**config.mk**
```make
export PLATFORM = asap7
export DESIGN_NAME = sync_debounce
export DESIGN_NICKNAME = d
export VERILOG_FILES = /design/src/rtl/sync_pkg.sv /design/src/rtl/tech_sync_bit.sv /design/src/rtl/sync_debounce.sv
export SDC_FILE = /design/constraint.sdc
export NUM_CORES = 1
export LEC_CHECK = 0
export ABC_AREA = 1
export BUFFER_PORTS_ARGS = -buffer_cell BUFx3_ASAP7_75t_R
export CAP_MARGIN = 10
export CORE_ASPECT_RATIO = 0.9
export CORE_MARGIN = 1
export CORE_UTILIZATION = 52
export CORNER = BC
export DETAILED_ROUTE_END_ITERATION = 7
export PLACE_DENSITY = 0.75
export SYNTH_ARGS = -nofsm -noshare
export SYNTH_HDL_FRONTEND = slang
export SYNTH_SLANG_ARGS = --single-unit
```
**constraint.sdc**
```tcl
# times in ps, capacitances in fF
create_clock -name clk -period 185 [get_ports clk]
set_clock_uncertainty 10 [all_clocks]
set_input_delay 18.5 -clock clk [delete_from_list [all_inputs] [get_ports clk]]
set_output_delay 18.5 -clock clk [all_outputs]
set_load 0.5 [all_outputs]
```
**src/rtl/sync_pkg.sv**
```systemverilog
// Shared types and default constants for the debounce block.
package sync_pkg;

   localparam int DEBOUNCE_CYCLES_DEFAULT = 16;
   localparam int GLITCH_WIDTH_DEFAULT    = 8;

   typedef enum logic [1:0] {
      STABLE_LOW  = 2'd0,
      RISING      = 2'd1,
      STABLE_HIGH = 2'd2,
      FALLING     = 2'd3
   } db_state_t;

endpackage

```
**src/rtl/tech_sync_bit.sv**
```systemverilog
// Two-flop level synchroniser, used only when the debouncer is asked to
// synchronise its own input. Runs on every clk edge, independent of enable.
module tech_sync_bit (
   input  logic clk,
   input  logic reset_n,
   input  logic d,
   output logic q
);

   logic meta;

   // Two-stage shift toward the clk domain.
   always_ff @(posedge clk or negedge reset_n) begin
      if (!reset_n) begin
         meta <= 1'b0;
         q    <= 1'b0;
      end else begin
         meta <= d;
         q    <= meta;
      end
   end

endmodule

```
**src/rtl/sync_debounce.sv**
```systemverilog
// Level debouncer with registered level/edge outputs and a saturating
// count of aborted transitions.
//
//   state       | meaning
//   ------------+------------------------------------------------------
//   STABLE_LOW  | accepted level 0, waiting for a 1 sample
//   RISING      | counting consecutive 1 samples toward acceptance
//   STABLE_HIGH | accepted level 1, waiting for a 0 sample
//   FALLING     | counting consecutive 0 samples toward acceptance
module sync_debounce
   import sync_pkg::*;
#(
   parameter int DEBOUNCE_CYCLES = DEBOUNCE_CYCLES_DEFAULT,
   parameter int GLITCH_WIDTH    = GLITCH_WIDTH_DEFAULT,
   parameter bit SYNC_INPUT      = 1'b0
) (
   input  logic                    clk,
   input  logic                    clk__enable,
   input  logic                    reset_n,
   input  logic                    sync_in,
   input  logic                    glitch_clear,
   output logic                    level,
   output logic                    rise,
   output logic                    fall,
   output logic [GLITCH_WIDTH-1:0] glitch_count
);

   localparam int CW = (DEBOUNCE_CYCLES > 1) ? $clog2(DEBOUNCE_CYCLES) : 1;
   localparam logic [CW-1:0]           CNT_LAST   = CW'(DEBOUNCE_CYCLES - 1);
   localparam logic [GLITCH_WIDTH-1:0] GLITCH_MAX = '1;

   db_state_t                state, state_nx;
   logic [CW-1:0]            cnt, cnt_nx;
   logic                     level_nx, rise_nx, fall_nx, glitch_hit;
   logic [GLITCH_WIDTH-1:0]  glitch_nx;
   logic                     sample;

   generate
      if (SYNC_INPUT) begin : g_sync
         tech_sync_bit u_sync (
            .clk     (clk),
            .reset_n (reset_n),
            .d       (sync_in),
            .q       (sample)
         );
      end else begin : g_nosync
         assign sample = sync_in;
      end
   endgenerate

   // Next-state, counter and output decode; pulses default low each enabled cycle.
   always_comb begin
      state_nx   = state;
      cnt_nx     = cnt;
      level_nx   = level;
      rise_nx    = 1'b0;
      fall_nx    = 1'b0;
      glitch_hit = 1'b0;
      case (state)
         STABLE_LOW: begin
            if (sample) begin
               state_nx = RISING;
               cnt_nx   = CW'(1);
            end
         end
         RISING: begin
            if (!sample) begin
               state_nx   = STABLE_LOW;
               cnt_nx     = '0;
               glitch_hit = 1'b1;
            end else if (cnt == CNT_LAST) begin
               state_nx = STABLE_HIGH;
               cnt_nx   = '0;
               level_nx = 1'b1;
               rise_nx  = 1'b1;
            end else begin
               cnt_nx = cnt + 1'b1;
            end
         end
         STABLE_HIGH: begin
            if (!sample) begin
               state_nx = FALLING;
               cnt_nx   = CW'(1);
            end
         end
         FALLING: begin
            if (sample) begin
               state_nx   = STABLE_HIGH;
               cnt_nx     = '0;
               glitch_hit = 1'b1;
            end else if (cnt == CNT_LAST) begin
               state_nx = STABLE_LOW;
               cnt_nx   = '0;
               level_nx = 1'b0;
               fall_nx  = 1'b1;
            end else begin
               cnt_nx = cnt + 1'b1;
            end
         end
         default: begin
            state_nx = STABLE_LOW;
            cnt_nx   = '0;
            level_nx = 1'b0;
         end
      endcase

      // Clear wins over a coincident abort; the count sticks at all-ones.
      if (glitch_clear)
         glitch_nx = '0;
      else if (glitch_hit && (glitch_count != GLITCH_MAX))
         glitch_nx = glitch_count + 1'b1;
      else
         glitch_nx = glitch_count;
   end

   // Enable-gated state and output registers; outputs hold while disabled.
   always_ff @(posedge clk or negedge reset_n) begin
      if (!reset_n) begin
         state        <= STABLE_LOW;
         cnt          <= '0;
         level        <= 1'b0;
         rise         <= 1'b0;
         fall         <= 1'b0;
         glitch_count <= '0;
      end else if (clk__enable) begin
         state        <= state_nx;
         cnt          <= cnt_nx;
         level        <= level_nx;
         rise         <= rise_nx;
         fall         <= fall_nx;
         glitch_count <= glitch_nx;
      end
   end

endmodule

```
== Word level (Yosys, flattened, before mapping) ==
Index checks and enable logic that the tools add are counted.
Word-level totals
  word-level logic and storage cells: 57
  register bits after elaboration: 17
  output and inout port bits: 11
  input port bits: 5
Operators by class
  equal/unequal tests: 13
  add/subtract/negate cells: 2
  mux-type cells: 28
  reductions and logical operators: 8
Operators by type and width (count)
  2-to-1 mux 4 bit: 5
  2-to-1 mux 8 bit: 2
  case mux 4 bit (4 select lines): 1
  2-to-1 mux 2 bit: 6
  inequality test 2 bit, second input constant: 6
  2-to-1 mux 1 bit: 11
  adder 8 x 1 -> 8 bit, second input constant: 1
  inequality test 8 bit, second input constant: 1
  case mux 2 bit (4 select lines): 1
  inequality test 3 bit, second input constant: 2
  AND reduction 6 bit: 1
  AND reduction 5 bit: 1
  adder 4 x 1 -> 4 bit, second input constant: 1
  == test 2 bit, second input constant: 2
  == test 4 bit, second input constant: 1
  case mux 1 bit (2 select lines): 2
  nonzero test 2 bit: 2
  AND reduction 3 bit: 1
  == test 2 x 1 -> 1 bit, second input constant: 1
  logical NOT 2 bit: 1
  AND reduction 2 bit: 1
  logical AND 1 bit: 1

== Logic depth before layout (Yosys ltp) ==
Gate-level depths: netlist (run 1).
  depth after elaboration: 5
  mapped depth: 8
  gate-level depth less buffers: 7

== Worst setup path before layout (run 1) ==
OpenSTA, ideal clock, no wires.
  kind: register to register
  start point: register glitch_count[3]
  end point: register glitch_count[6]
  cell stages (with the launch flop): 9
  path buffers: 1
  arrival: 157.7 ps
  library setup time: 14.9 ps
  setup slack: 2.4 ps
  cells stage by stage: DFFASRHQNx1 -> NOR2x1 -> NAND2x2 -> NOR2x2 -> OAI21x1 -> BUFx6f -> NAND2x2 -> NOR2x1 -> NOR2x1
Between the ends
  cells in the longest elaborated chain, start to end: 4
  elaborated cells between the ends (all ways): 7
  those cells by class: add/sub (1); eq/ne (1); mux (2); reduce/logical (3)
Ends and longest elaborated chain
  start, declared: RTL line sync_debounce.sv:25  | output logic [GLITCH_WIDTH-1:0] glitch_count
  start signal, assigned: RTL line sync_debounce.sv:131  | glitch_count <= glitch_nx;
  branches (longest 4 deep; another with adder 8 x 1 -> 8 bit)
Parallel ways; which one is timed is not known. The select of a mux whose other input is x is not followed.
A chain may end at the register's enable or synchronous reset.

== Final worst setup path (run 1) ==
  start point: register state[1]
  end point: register glitch_count[7]
Between the ends
  cells in the longest elaborated chain, start to end: 5
  elaborated cells between the ends (all ways): 6
  those cells by class: eq/ne (2); mux (1); reduce/logical (3)
Ends and longest elaborated chain
  start, declared: RTL line sync_debounce.sv:32  | db_state_t state, state_nx;
  start signal, assigned: RTL line sync_debounce.sv:126  | state <= state_nx;
  == test 2 bit or == test 2 x 1 -> 1 bit (tied branches): RTL line sync_debounce.sv:59  | case (state)
  case mux 1 bit (2 select lines) (*): RTL line sync_debounce.sv:59
  logical AND 1 bit (*): RTL line sync_debounce.sv:110  | else if (glitch_hit && (glitch_count != GLITCH_MAX))
  nonzero test 2 bit (no line) (*)
  AND reduction 2 bit (no line) (*)
Every way passes the cells marked *; elsewhere a longest branch is shown, timed or not.

==> results by group, run 1 <==
Status
  – Status: finished clean

Timing
  – Slew Limit Headroom: 0.821
  – Final cycle utilization of the critical path: 0.976
  – Fmax: 5.54 GHz
  – RSZ-0062 raised after global routing: yes
  – Final setup vio count: 0
  – Worst slew pin tran: 57.4 ps
  – Final Critical Period: 181 ps
  – Worst Hold Slack: between 0.07 and 0.08 ps
  – Final hold violations: 0
  – Fin. max-slew vios: 0

Floorplanning
  – Die Y: between 7 and 8 um
  – Die area: approximately 59 sq um
  – Row Count: 19
  – Starting Density: 0.555
  – Die width: approximately 8 um
  – IO Pins: 16
  – Core Area: 30.5 sq um

GRT
  – First-pass GRT wire length: 510 um
  – Vias in the first global route: about 1200
  – Largest net degree at the start of global routing: 18
  – GR Overflow Total: 0
  – Gr usage total: 0.0629

Synthesis
  – Compound-Gate Fraction of Synth Area: 0.171
  – Dominant cell type by area after synthesis: DFFASRHQNx1
  – Yosys synthesis warning count: 1
  – Largest family of logic cells by synthesized area: simple AND/OR/NAND/NOR gates
  – Adder-Cell Fraction of Synth Area: 0
  – Seq/Total Area, Yosys: 0.381
  – Synth cell types: 23
  – Syn_area_per_cell: between 0.1 and 0.15 sq um
  – Mapped Cells: 131
  – Synth Register Bits: 17
  – Post-synth top area share: 0.381
  – XOR/XNOR Fraction of Synth Area: 0.00947
  – Synthesized area: between 15 and 20 sq um
  – Simple-gate share of the synthesized area: 0.356
  – Synth top area cells: DFFASRHQNx1 38%, NAND2x1 13%, NOR2x1 8.8%, NAND3x1 6.6%, OAI21x1 6.2%

Route
  – Routed length per placed instance: 1.28 um
  – Drt initial violations: 4
  – Vias per inst: 5.54
  – Final WL: 286 um
  – DRC Markers: 0
  – DR pass1 iterations: 4
  – Vias: between 1000 and 1500
  – ANT nets after route: 0

Finish
  – Share of layout cells above drive strength 1: 0.280
  – Fin util: 0.728
  – Antenna Cells: 0
  – Area Growth Syn to Fin: 31.0%
  – Layout net count: 192
  – Fill count: 157
  – Most common cell after layout, fill and taps aside: BUFx3
  – Most frequent cells in the layout: 30 x BUFx3, 26 x NAND2x1, 23 x INVx1

Clock tree
  – Worst skew pair latency: 33 ps
  – Clock sinks: 17
  – Num CTS Buffers: 3
  – Clock Pin Slew Worst Setup and Hold Paths: about 23 ps
  – H-tree levels: 1
  – Clock buffer depth: 2
  – Clock root buffer master: BUFx2
  – CTS tree: built
  – CTS resizes: 0

Worst hold path
  – Hold depth: 4
  – Hold Path Class: primary input to flip-flop
  – Hold path endpoint: glitch_count[0]$_DFFE_PN0P_
  – Min-delay src: glitch_clear

Setup path
  – Required time worst endpoint: 196 ps
  – Setup CP Type: flip-flop to flip-flop
  – Path depth of the worst reg2reg path: 7
  – R2R Setup Slk: ~4.5 ps
  – Reg2reg end: glitch_count[7]$_DFFE_PN0P_
  – CP max FO: 6
  – Critical R2R Launch: state[1]$_DFFE_PN0P_
  – Critical Path AT: roughly 190 ps
  – CP Launch Type: flip-flop
  – Worst setup EP type: flip-flop

Pwr
  – Sequential power share: 0.309
  – Pwr/cell area: between 20000 and 30000 mW/mm^2
  – Psw: 0.000260 W
  – Pint: roughly 0.00036 W
  – Sw Ratio: 0.420
  – Combinational share of power: 0.521
  – Total power: 0.000618 W
  – Max VDD drop: 7.61 mV
  – Clock power share: 0.169
  – P_leak: between 10 and 15 nW

Place
  – Dpl hpwl: 227 um
  – PortBufs: 15
  – Routability Congestion: between 0.5 and 0.6

Job
  – Max-Cap Viols: 0
[cell usage after synthesis (all sizes together)]
master     instances
TIEHI              1
AND4               1
OR3                1
AND3               2
XOR2               1
OA21               3
OR4                1
INV               24
AND2               1
NAND2             28
NAND3              7
AO21               2
OAI22              3
AO32               1
AOI21              7
OAI21              9
NOR2              19
DFFASRHQN         17
BUF                3
[routing by layer]
metal,vias up,routed length [um],part of all wire,global-route usage
M1,501,-,-,-
M2,667,120,0.42,0.158
M3,64,136,0.48,0.116
M4,10,23,0.080,0.0164
M5,0,6,0.021,0.0185
M6,0,0,0,0
M7,-,0,0,0
[what timing repair did]
action                                 4_1_cts  5_1_grt
setup endpoints to repair                    0        8
hold buffers                                 6        1
setup buffers                                0        4
endpoints found under the hold margin       23        1
[sequential cells by signal (all words and copies together) (netlist names)]
| register | flops |
|---|---|
| cnt | 4 |
| fall | 1 |
| glitch_count | 8 |
| level | 1 |
| rise | 1 |
| state | 2 |
[worst max-delay path: stages, from the launching register on]
cell,delay (ps)
DFFASRHQNx1,47
XOR2x2,30
NAND2x1,12
OAI21x1,9
BUFx3,20
NAND2x2,18
NOR2x1,12
NOR2x1,8
[power by group through the flow]
| stage | clock (W) | sequential, W | combinational (W) |
|---|---|---|---|
| after floorplan | 0 | 0.000204 | 0.000216 |
| after global placement | 0 | 0.000194 | 0.000309 |
| after detailed placement | 0 | 0.000195 | 0.000311 |
| after CTS | 0.000106 | 0.000191 | 0.000315 |
| after global routing | 0.000109 | 0.000193 | 0.000338 |
| final | 0.000105 | 0.000191 | 0.000322 |
[how the worst max path moves through the flow]
stage	startpoint	slack, ps	to	cells past startpoint
after floorplan	glitch_count[3]$_DFFE_PN0P_	2	glitch_count[6]$_DFFE_PN0P_	8
after global placement	glitch_count[3]$_DFFE_PN0P_	9	glitch_count[0]$_DFFE_PN0P_	8
after global routing	glitch_count[5]$_DFFE_PN0P_	-3	glitch_count[7]$_DFFE_PN0P_	8
final	state[1]$_DFFE_PN0P_	4	glitch_count[7]$_DFFE_PN0P_	7
after detailed placement	glitch_count[3]$_DFFE_PN0P_	5	glitch_count[7]$_DFFE_PN0P_	8
after CTS	glitch_count[3]$_DFFE_PN0P_	3	glitch_count[7]$_DFFE_PN0P_	8
[cell families (layout without fill, tap and decap cells)]
group | Yosys count | count (layout)
flip-flops | 17 | 17
AO/OA/AOI/OAI | 25 | 25
XOR/XNOR | 1 | 1
other | 1 | 17
buffers and inverters | 27 | 66
AND/OR/NAND/NOR | 60 | 60
[layout make-up]
class	instances	area [sq um]	share of cell area
well taps	38	1.11	0.0500
tie cells	17	0.744	0.0335
repair buffers	38	3.28	0.148
multi-input cells	86	9.08	0.410
inverters	24	1.06	0.0480
flip-flops and latches	17	6.44	0.291
clock buffers	4	0.452	0.0204
[through the flow]
stage                     instance area (sq um)  std cells  setup slack (ps)  TNS [ps]
after floorplan                            17.6        147              2.45         0
after global placement                     20.8        209              8.91         0
after detailed placement                   20.8        209              5.07         0
after CTS                                  21.7        219              2.92         0
after global routing                       22.2        224             -2.73     -12.2
final                                      22.2        224              4.46         0
(Power assumes the default switching activity.)
==> run 2: changes to the inputs <==
--- a/config.mk
+++ b/config.mk
@@ -7,13 +7,15 @@
 export LEC_CHECK = 0
 export ABC_AREA = 1
 export BUFFER_PORTS_ARGS = -buffer_cell BUFx3_ASAP7_75t_R
-export CAP_MARGIN = 10
+export CAP_MARGIN = 20
 export CORE_ASPECT_RATIO = 0.9
 export CORE_MARGIN = 1
 export CORE_UTILIZATION = 52
 export CORNER = BC
+export CTS_BUF_LIST = BUFx16f_ASAP7_75t_R
 export DETAILED_ROUTE_END_ITERATION = 7
 export PLACE_DENSITY = 0.75
+export RECOVER_POWER = 25
 export SYNTH_ARGS = -nofsm -noshare
 export SYNTH_HDL_FRONTEND = slang
 export SYNTH_SLANG_ARGS = --single-unit
==> run 2 against run 1 <==
Effect of this change:
- setup slack better by 3.1 ps
- first-iteration DRC count up 75%
- fmax is 1.8% higher
- via count shrank 1.5%
- clock power rose by 98%
- worst hold slack gained 6.3 ps
- largest power group unchanged
==> results by group, run 2 (synthesized netlist as in run 1, its figures left out) <==
Floorplanning
  – Core Area: 30.5 sq um (unchanged)
  – Starting Density: 0.555 (unchanged)
  – IO Pins: 16 (unchanged)
  – Row Count: 19 (unchanged)
  – Die width: 8.01 um (unchanged)
  – Die Y: 7.41 um (unchanged)
  – Die area: 59.4 sq um (unchanged)

Worst hold path
  – Min-delay src: clk__enable
  – Hold Path Class: primary input to flip-flop
  – Hold path endpoint: rise$_DFFE_PN0P_
  – Hold depth: 3 (-1)

Finish
  – Antenna Cells: 0 (unchanged)
  – Fin util: 0.739 (+0.0110)
  – Layout net count: 189 (-1.6%)
  – Most common cell after layout, fill and taps aside: BUFx3
  – Post-route cell area: 22.5 sq um (+1.5%)
  – Fill count: 159 (+1.3%)
  – Share of layout cells above drive strength 1: 0.268 (-0.0118)
  – Area Growth Syn to Fin: 33.0%
  – Max reg flops: 8 (unchanged)
  – Most frequent cells in the layout: 29 x BUFx3, 26 x NAND2x1, 23 x INVx1
  – Biggest register: glitch_count
  – Non-filler cells, final: 221 (-1.3%)
  – Largest registers: glitch_count x8, cnt x4, state x2

Route
  – Vias: 1223 (-1.5%)
  – Routed length per placed instance: 1.28 um (+0.29%)
  – DRC Markers: 0 (unchanged)
  – Drt initial violations: 7 (+3)
  – Vias per inst: 5.53 (-0.19%)
  – Final WL: 283 um (-1.0%)
  – DR pass1 iterations: 3 (-1)
  – ANT nets after route: 0 (unchanged)

Pwr
  – Pwr/cell area: 32100 mW/mm^2 (+15%)
  – Max VDD drop: 8.40 mV (+10%)
  – P_leak: 12.2 nW (+4.2%)

Setup path
  – Path depth of the worst reg2reg path: 8 (+1)
  – CP Launch Type: flip-flop
  – Worst setup EP type: flip-flop
  – CP max FO: 6 (unchanged)
  – Critical R2R Launch: glitch_count[1]$_DFFE_PN0P_
  – Required time worst endpoint: 189 ps (-6 ps)
  – Reg2reg end: glitch_count[6]$_DFFE_PN0P_
  – Critical Path AT: 182 ps (-10 ps)
  – Setup CP Type: flip-flop to flip-flop
  – R2R Setup Slk: 8 ps (+3 ps)

Clock tree
  – Clock root buffer master: BUFx16f
  – Clock Pin Slew Worst Setup and Hold Paths: 7 ps (-16 ps)
  – H-tree levels: 1 (unchanged)
  – Num CTS Buffers: 3 (unchanged)
  – Worst skew pair latency: 27 ps (-6 ps)
  – Clock sinks: 17 (unchanged)
  – CTS tree: built
  – Clock buffer depth: 2 (unchanged)
  – CTS resizes: 0 (unchanged)

Job
  – Max-Cap Viols: 0 (unchanged)

Timing
  – Fmax: 5.64 GHz (+1.8%)
  – Final cycle utilization of the critical path: 0.959 (-0.0170)
  – Worst slew pin tran: 55.6 ps (-1.86 ps)
  – Final setup vio count: 0 (unchanged)
  – Final hold violations: 0 (unchanged)
  – Fin. max-slew vios: 0 (unchanged)
  – Final Critical Period: 177 ps (-3.14 ps)
  – Slew Limit Headroom: 0.826 (+0.00580)

GRT
  – First-pass GRT wire length: 505 um (-0.98%)
  – GR Overflow Total: 0 (unchanged)
  – Gr usage total: 0.0624 (-0.000481)
  – Largest net degree at the start of global routing: 18 (unchanged)
  – Vias in the first global route: 1165 (-3.3%)

Place
  – Routability Congestion: 0.505 (unchanged)
  – Cell total after placement: 209 (unchanged)
  – PortBufs: 15 (unchanged)
  – Dpl hpwl: 227 um (unchanged)
  – Placed Area: 20.8 sq um (unchanged)

Status
  – Status: finished clean
## run 2: cell count changes in the layout (fill, tap and decap cells not counted)
cell and change:
BUFx2 -5, BUFx12 -1, BUFx16f +3, BUFx3 -1, INVx2 +1
## run 2: final cells by class
cell class                      instances  area, sq um  area share
Clock buffer                            3        0.962      0.0427
Clock inverter                          1       0.0583     0.00259
Inverter                               24         1.06      0.0473
Multi-Input combinational cell         86         9.08       0.403
Sequential cell                        17         6.44       0.286
Tap cell                               38         1.11      0.0492
Tie cell                               17        0.744      0.0330
Timing Repair Buffer                   35         3.05       0.135
## run 2: routing by layer
metal  GRT usage  wire length [um]
M2         0.160               122
M3         0.112               133
M4        0.0191                22
M5        0.0164                 4
M6             0                 0
M7             0                 0
## run 2: per-stage QoR
stage	total power, W	worst slack [ps]	hold WS (ps)	TNS, ps
floorplan	0.000419	2.45	-8.40	0
global placement	0.000503	8.91	12.2	0
detailed placement	0.000507	5.07	11.8	0
CTS	0.000718	4.05	6.28	0
global route	0.000746	-0.0744	7.34	-0.0744
finish	0.000723	7.60	6.41	0
## run 2: what timing repair did
item / in CTS / in global routing
endpoints found under the setup margin: 0 / 7
hold endpoints to repair: 19 / 0
setup buffers: 0 / 4
hold buffers: 4 / 0
## run 2: how the worst max path moves through the flow
| stage | from | to | slack [ps] | cells after the start |
|---|---|---|---|---|
| CTS | glitch_count[3]$_DFFE_PN0P_ | glitch_count[7]$_DFFE_PN0P_ | 4 | 8 |
| floorplan | glitch_count[3]$_DFFE_PN0P_ | glitch_count[6]$_DFFE_PN0P_ | 2 | 8 |
| finish | glitch_count[1]$_DFFE_PN0P_ | glitch_count[6]$_DFFE_PN0P_ | 8 | 8 |
| global route | glitch_count[5]$_DFFE_PN0P_ | glitch_count[7]$_DFFE_PN0P_ | -0.07 | 8 |
| global placement | glitch_count[3]$_DFFE_PN0P_ | glitch_count[0]$_DFFE_PN0P_ | 9 | 8 |
| detailed placement | glitch_count[3]$_DFFE_PN0P_ | glitch_count[7]$_DFFE_PN0P_ | 5 | 8 |
## run 2: critical path: stages (launching register included)
cell	delay, ps
DFFASRHQNx1	53
NOR2x2	15
NAND2x2	10
NOR2x2	8
OAI21x1	9
BUFx3	19
NAND2x2	18
NOR2x1	12
NOR2x1	8
## run 2: power by group
part           switching, W  total (W)  internal (W)
clock network     0.0000585   0.000208      0.000150
registers         0.0000323   0.000194      0.000162
logic              0.000181   0.000321      0.000140
total              0.000272   0.000723      0.000451
==> run 3: changes to the inputs <==
--- a/config.mk
+++ b/config.mk
@@ -5,16 +5,15 @@
 export SDC_FILE = /design/constraint.sdc
 export NUM_CORES = 1
 export LEC_CHECK = 0
-export ABC_AREA = 1
 export BUFFER_PORTS_ARGS = -buffer_cell BUFx3_ASAP7_75t_R
 export CAP_MARGIN = 20
 export CORE_ASPECT_RATIO = 0.9
 export CORE_MARGIN = 1
-export CORE_UTILIZATION = 52
+export CORE_UTILIZATION = 51
 export CORNER = BC
 export CTS_BUF_LIST = BUFx16f_ASAP7_75t_R
 export DETAILED_ROUTE_END_ITERATION = 7
-export PLACE_DENSITY = 0.75
+export PLACE_DENSITY = 0.74
 export RECOVER_POWER = 25
 export SYNTH_ARGS = -nofsm -noshare
 export SYNTH_HDL_FRONTEND = slang
==> run 3 against run 2 <==
Effect of this change:
- combinational power decreased by 41%
- area after synthesis decreased by 14%
- synthesized cell count decreased by 21%
- global-route usage increased by 1.0 points
- wire length increased by 12%
- via count decreased by 1.9%
- sequential share of layout area increased by 3.0 points
- sequential power decreased by 21%
- fmax decreased by 2.7%
- critical endpoint is now glitch_count[3]$_DFFE_PN0P_
- utilization increased by 1.5 points
- first-iteration DRC count increased to 4.1 times the previous value
- flip-flop and latch count unchanged
==> results by group, run 3 <==
Status
  – Status: finished clean

Clock tree
  – Clock Pin Slew Worst Setup and Hold Paths: 8 ps (about the same)
  – Num CTS Buffers: 3 (unchanged)
  – CTS tree: built
  – H-tree levels: 1 (unchanged)
  – Clock root buffer master: BUFx16f
  – Clock sinks: 17 (unchanged)
  – Clock buffer depth: 2 (unchanged)
  – Worst skew pair latency: 28 ps (about the same)

Place
  – PortBufs: 15 (unchanged)
  – Cell total after placement: 180 (-14%)
  – Routability Congestion: 0.483 (-4.3%)
  – Dpl hpwl: 222 um (-1.8%)

Route
  – DR pass1 iterations: 2 (-1)
  – Vias: 1200 (-1.9%)
  – Drt initial violations: 29 (+22)
  – Final WL: 317 um (+12%)
  – Vias per inst: 6.22 (+12%)
  – Routed length per placed instance: 1.64 um (+28%)
  – DRC Markers: 0 (unchanged)
  – ANT nets after route: 0 (unchanged)

Setup path
  – CP Launch Type: flip-flop
  – Critical Path AT: 186 ps (+4 ps)
  – CP max FO: 5 (-1)
  – Setup CP Type: flip-flop to flip-flop
  – Worst setup EP type: flip-flop
  – Required time worst endpoint: 189 ps (about the same)

Floorplanning
  – Starting Density: 0.538 (-0.0172)
  – Core Area: 27.0 sq um (-11%)
  – Die width: 7.63 um (-4.8%)
  – Row Count: 18 (-1)
  – Die area: 53.9 sq um (-9.2%)
  – IO Pins: 16 (unchanged)
  – Die Y: 7.07 um (-4.7%)

Synthesis
  – Mapped Cells: 104 (-21%)
  – Top cells by count, synth: 19 x INVx1, 17 x DFFASRHQNx1, 10 x AO21x1
  – Post-synth top area share: 0.443 (+0.0622)
  – Dominant cell type by area after synthesis: DFFASRHQNx1
  – Ys async rst share: 1.00 (unchanged)
  – Seq/Total Area, Yosys: 0.443 (+0.0622)
  – Most common cell in the netlist: INVx1
  – Syn_area_per_cell: 0.140 sq um (+8.3%)
  – Synthesized area: 14.6 sq um (-14%)
  – Synth top area cells: DFFASRHQNx1 44%, AO21x1 6.0%, INVx1 5.7%, OR4x1 4.9%, NOR2x1 4.8%
  – Synth Register Bits: 17 (unchanged)
  – Synth cell types: 29 (+26%)
  – Yosys synthesis warning count: 1 (unchanged)
  – Main synth FF type: DFFASRHQNx1

Timing
  – Final hold violations: 0 (unchanged)
  – Sum of negative setup slack: 0 ps (unchanged)
  – Final Critical Period: 182 ps (+4.91 ps)
  – Final cycle utilization of the critical path: 0.985 (+0.0265)
  – Fin. max-slew vios: 0 (unchanged)
  – Final setup vio count: 0 (unchanged)
  – Fmax: 5.49 GHz (-2.7%)
  – Worst slew pin tran: 58.7 ps (+3.10 ps)
  – Slew Limit Headroom: 0.817 (-0.00969)

Finish
  – Area Growth Syn to Fin: 40.0%
  – Most frequent cells in the layout: 31 x BUFx3, 19 x INVx1, 17 x DFFASRHQNx1, 17 x TIEHIx1, 10 x AO21x1
  – Largest registers: glitch_count x8, cnt x4, state x2
  – Share of layout cells above drive strength 1: 0.376 (+0.108)
  – Biggest register: glitch_count
  – Layout net count: 163 (-14%)
  – Max reg flops: 8 (unchanged)
  – Non-filler cells, final: 193 (-13%)
  – Antenna Cells: 0 (unchanged)
  – Most common cell after layout, fill and taps aside: BUFx3

GRT
  – GR peak layer: M2
  – M4 usage: 0.0176 (-0.00154)
  – Vias in the first global route: 1107 (-5.0%)
  – First-pass GRT wire length: 503 um (-0.40%)
  – Global routing usage on M3: 0.144 (+0.0323)
  – GR Overflow Total: 0 (unchanged)
  – Gr usage total: 0.0726 (+0.0102)
  – GR Layer Usage M2: 0.165 (+0.00565)
  – Largest net degree at the start of global routing: 18 (unchanged)

Job
  – Max-Cap Viols: 0 (unchanged)

Pwr
  – P_leak: 10.8 nW (-11%)
  – Max VDD drop: 17.3 mV (+110%)
  – Pwr/cell area: 27300 mW/mm^2 (-15%)

Worst hold path
  – Hold Path Class: primary input to flip-flop
[run 3: cell types whose count changed after synthesis, moves of 4 or more]
cell	change
NAND2x1	-23
NOR2x1	-9
AO21x1	+8
OAI21x1	-8
NAND3x1	-7
OR4x1	+6
AOI21x1	-4
INVx1	-4
[run 3: metrics by stage]
| stage | worst slack (ps) | utilization | hold WS, ps | power, W | instance area, sq um |
|---|---|---|---|---|---|
| global placement | -1.45 | 0.679 | 12.3 | 0.000322 | 18.4 |
| floorplan | -7.01 | - | -8.40 | 0.000256 | 15.3 |
| finish | 2.69 | 0.754 | 4.14 | 0.000557 | 20.4 |
| global route | -1.09 | 0.754 | 4.06 | 0.000571 | 20.4 |
| CTS | 1.60 | 0.732 | 3.19 | 0.000548 | 19.8 |
| detailed placement | -3.96 | 0.679 | 12.3 | 0.000325 | 18.4 |
[run 3: repair_timing]
action | in CTS | in global routing
pin swaps | 1 | 8
setup buffers | 2 | 4
gates resized for setup | 0 | 1
setup endpoints to repair | 4 | 4
endpoints found under the hold margin | 18 | 0
hold buffers | 3 | 0
[run 3: final timing paths]
check	to	cells past startpoint	slack [ps]	from
setup / recovery	glitch_count[3]$_DFFE_PN0P_	5	3	state[1]$_DFFE_PN0P_
hold / removal	fall$_DFFE_PN0P_	3	4	clk__enable
hold reg to reg	cnt[3]$_DFFE_PN0P_	1	30	cnt[3]$_DFFE_PN0P_
max in group asynchronous	glitch_count[4]$_DFFE_PN0P_	3	140	reset_n
setup reg to reg	glitch_count[3]$_DFFE_PN0P_	5	3	state[1]$_DFFE_PN0P_
min in group asynchronous	level$_DFFE_PN0P_	3	9	reset_n
[run 3: metal layers]
metal / up-vias / share of wire / wire [um]
M7: - / 0 / 0
M6: 0 / 0 / 0
M5: 0 / 0.035 / 11
M4: 14 / 0.073 / 23
M3: 80 / 0.51 / 161
M2: 651 / 0.38 / 120
M1: 455 / - / -
[run 3: critical path: stages (launching register included)]
cell and delay [ps]:
DFFASRHQNx1 44, XOR2x2 29, OA211x2 26, BUFx6f 16, AND4x2 25, AO221x1 16
[run 3: cells by family after synthesis]
logic type | synth area share
flops | 0.443
other cells | 0.00301
simple gates | 0.243
buf+inv | 0.0782
xor+xnor | 0.0220
compound gates | 0.210
[run 3: layout make-up]
class | instances | area (sq um)
Sequential cell | 17 | 6.44
Inverter | 19 | 0.831
Clock buffer | 3 | 0.962
Multi-Input combinational cell | 64 | 7.10
Tap cell | 36 | 1.05
Timing Repair Buffer | 36 | 3.15
Tie cell | 17 | 0.744
Fill cell | 121 | 6.66
Clock inverter | 1 | 0.0875
[run 3: where the power goes]
part	switching [W]	total (W)	internal, W
sequential	0.0000159	0.000154	0.000139
combinational	0.0000892	0.000188	0.0000987
clock	0.0000631	0.000214	0.000151
total	0.000168	0.000557	0.000389
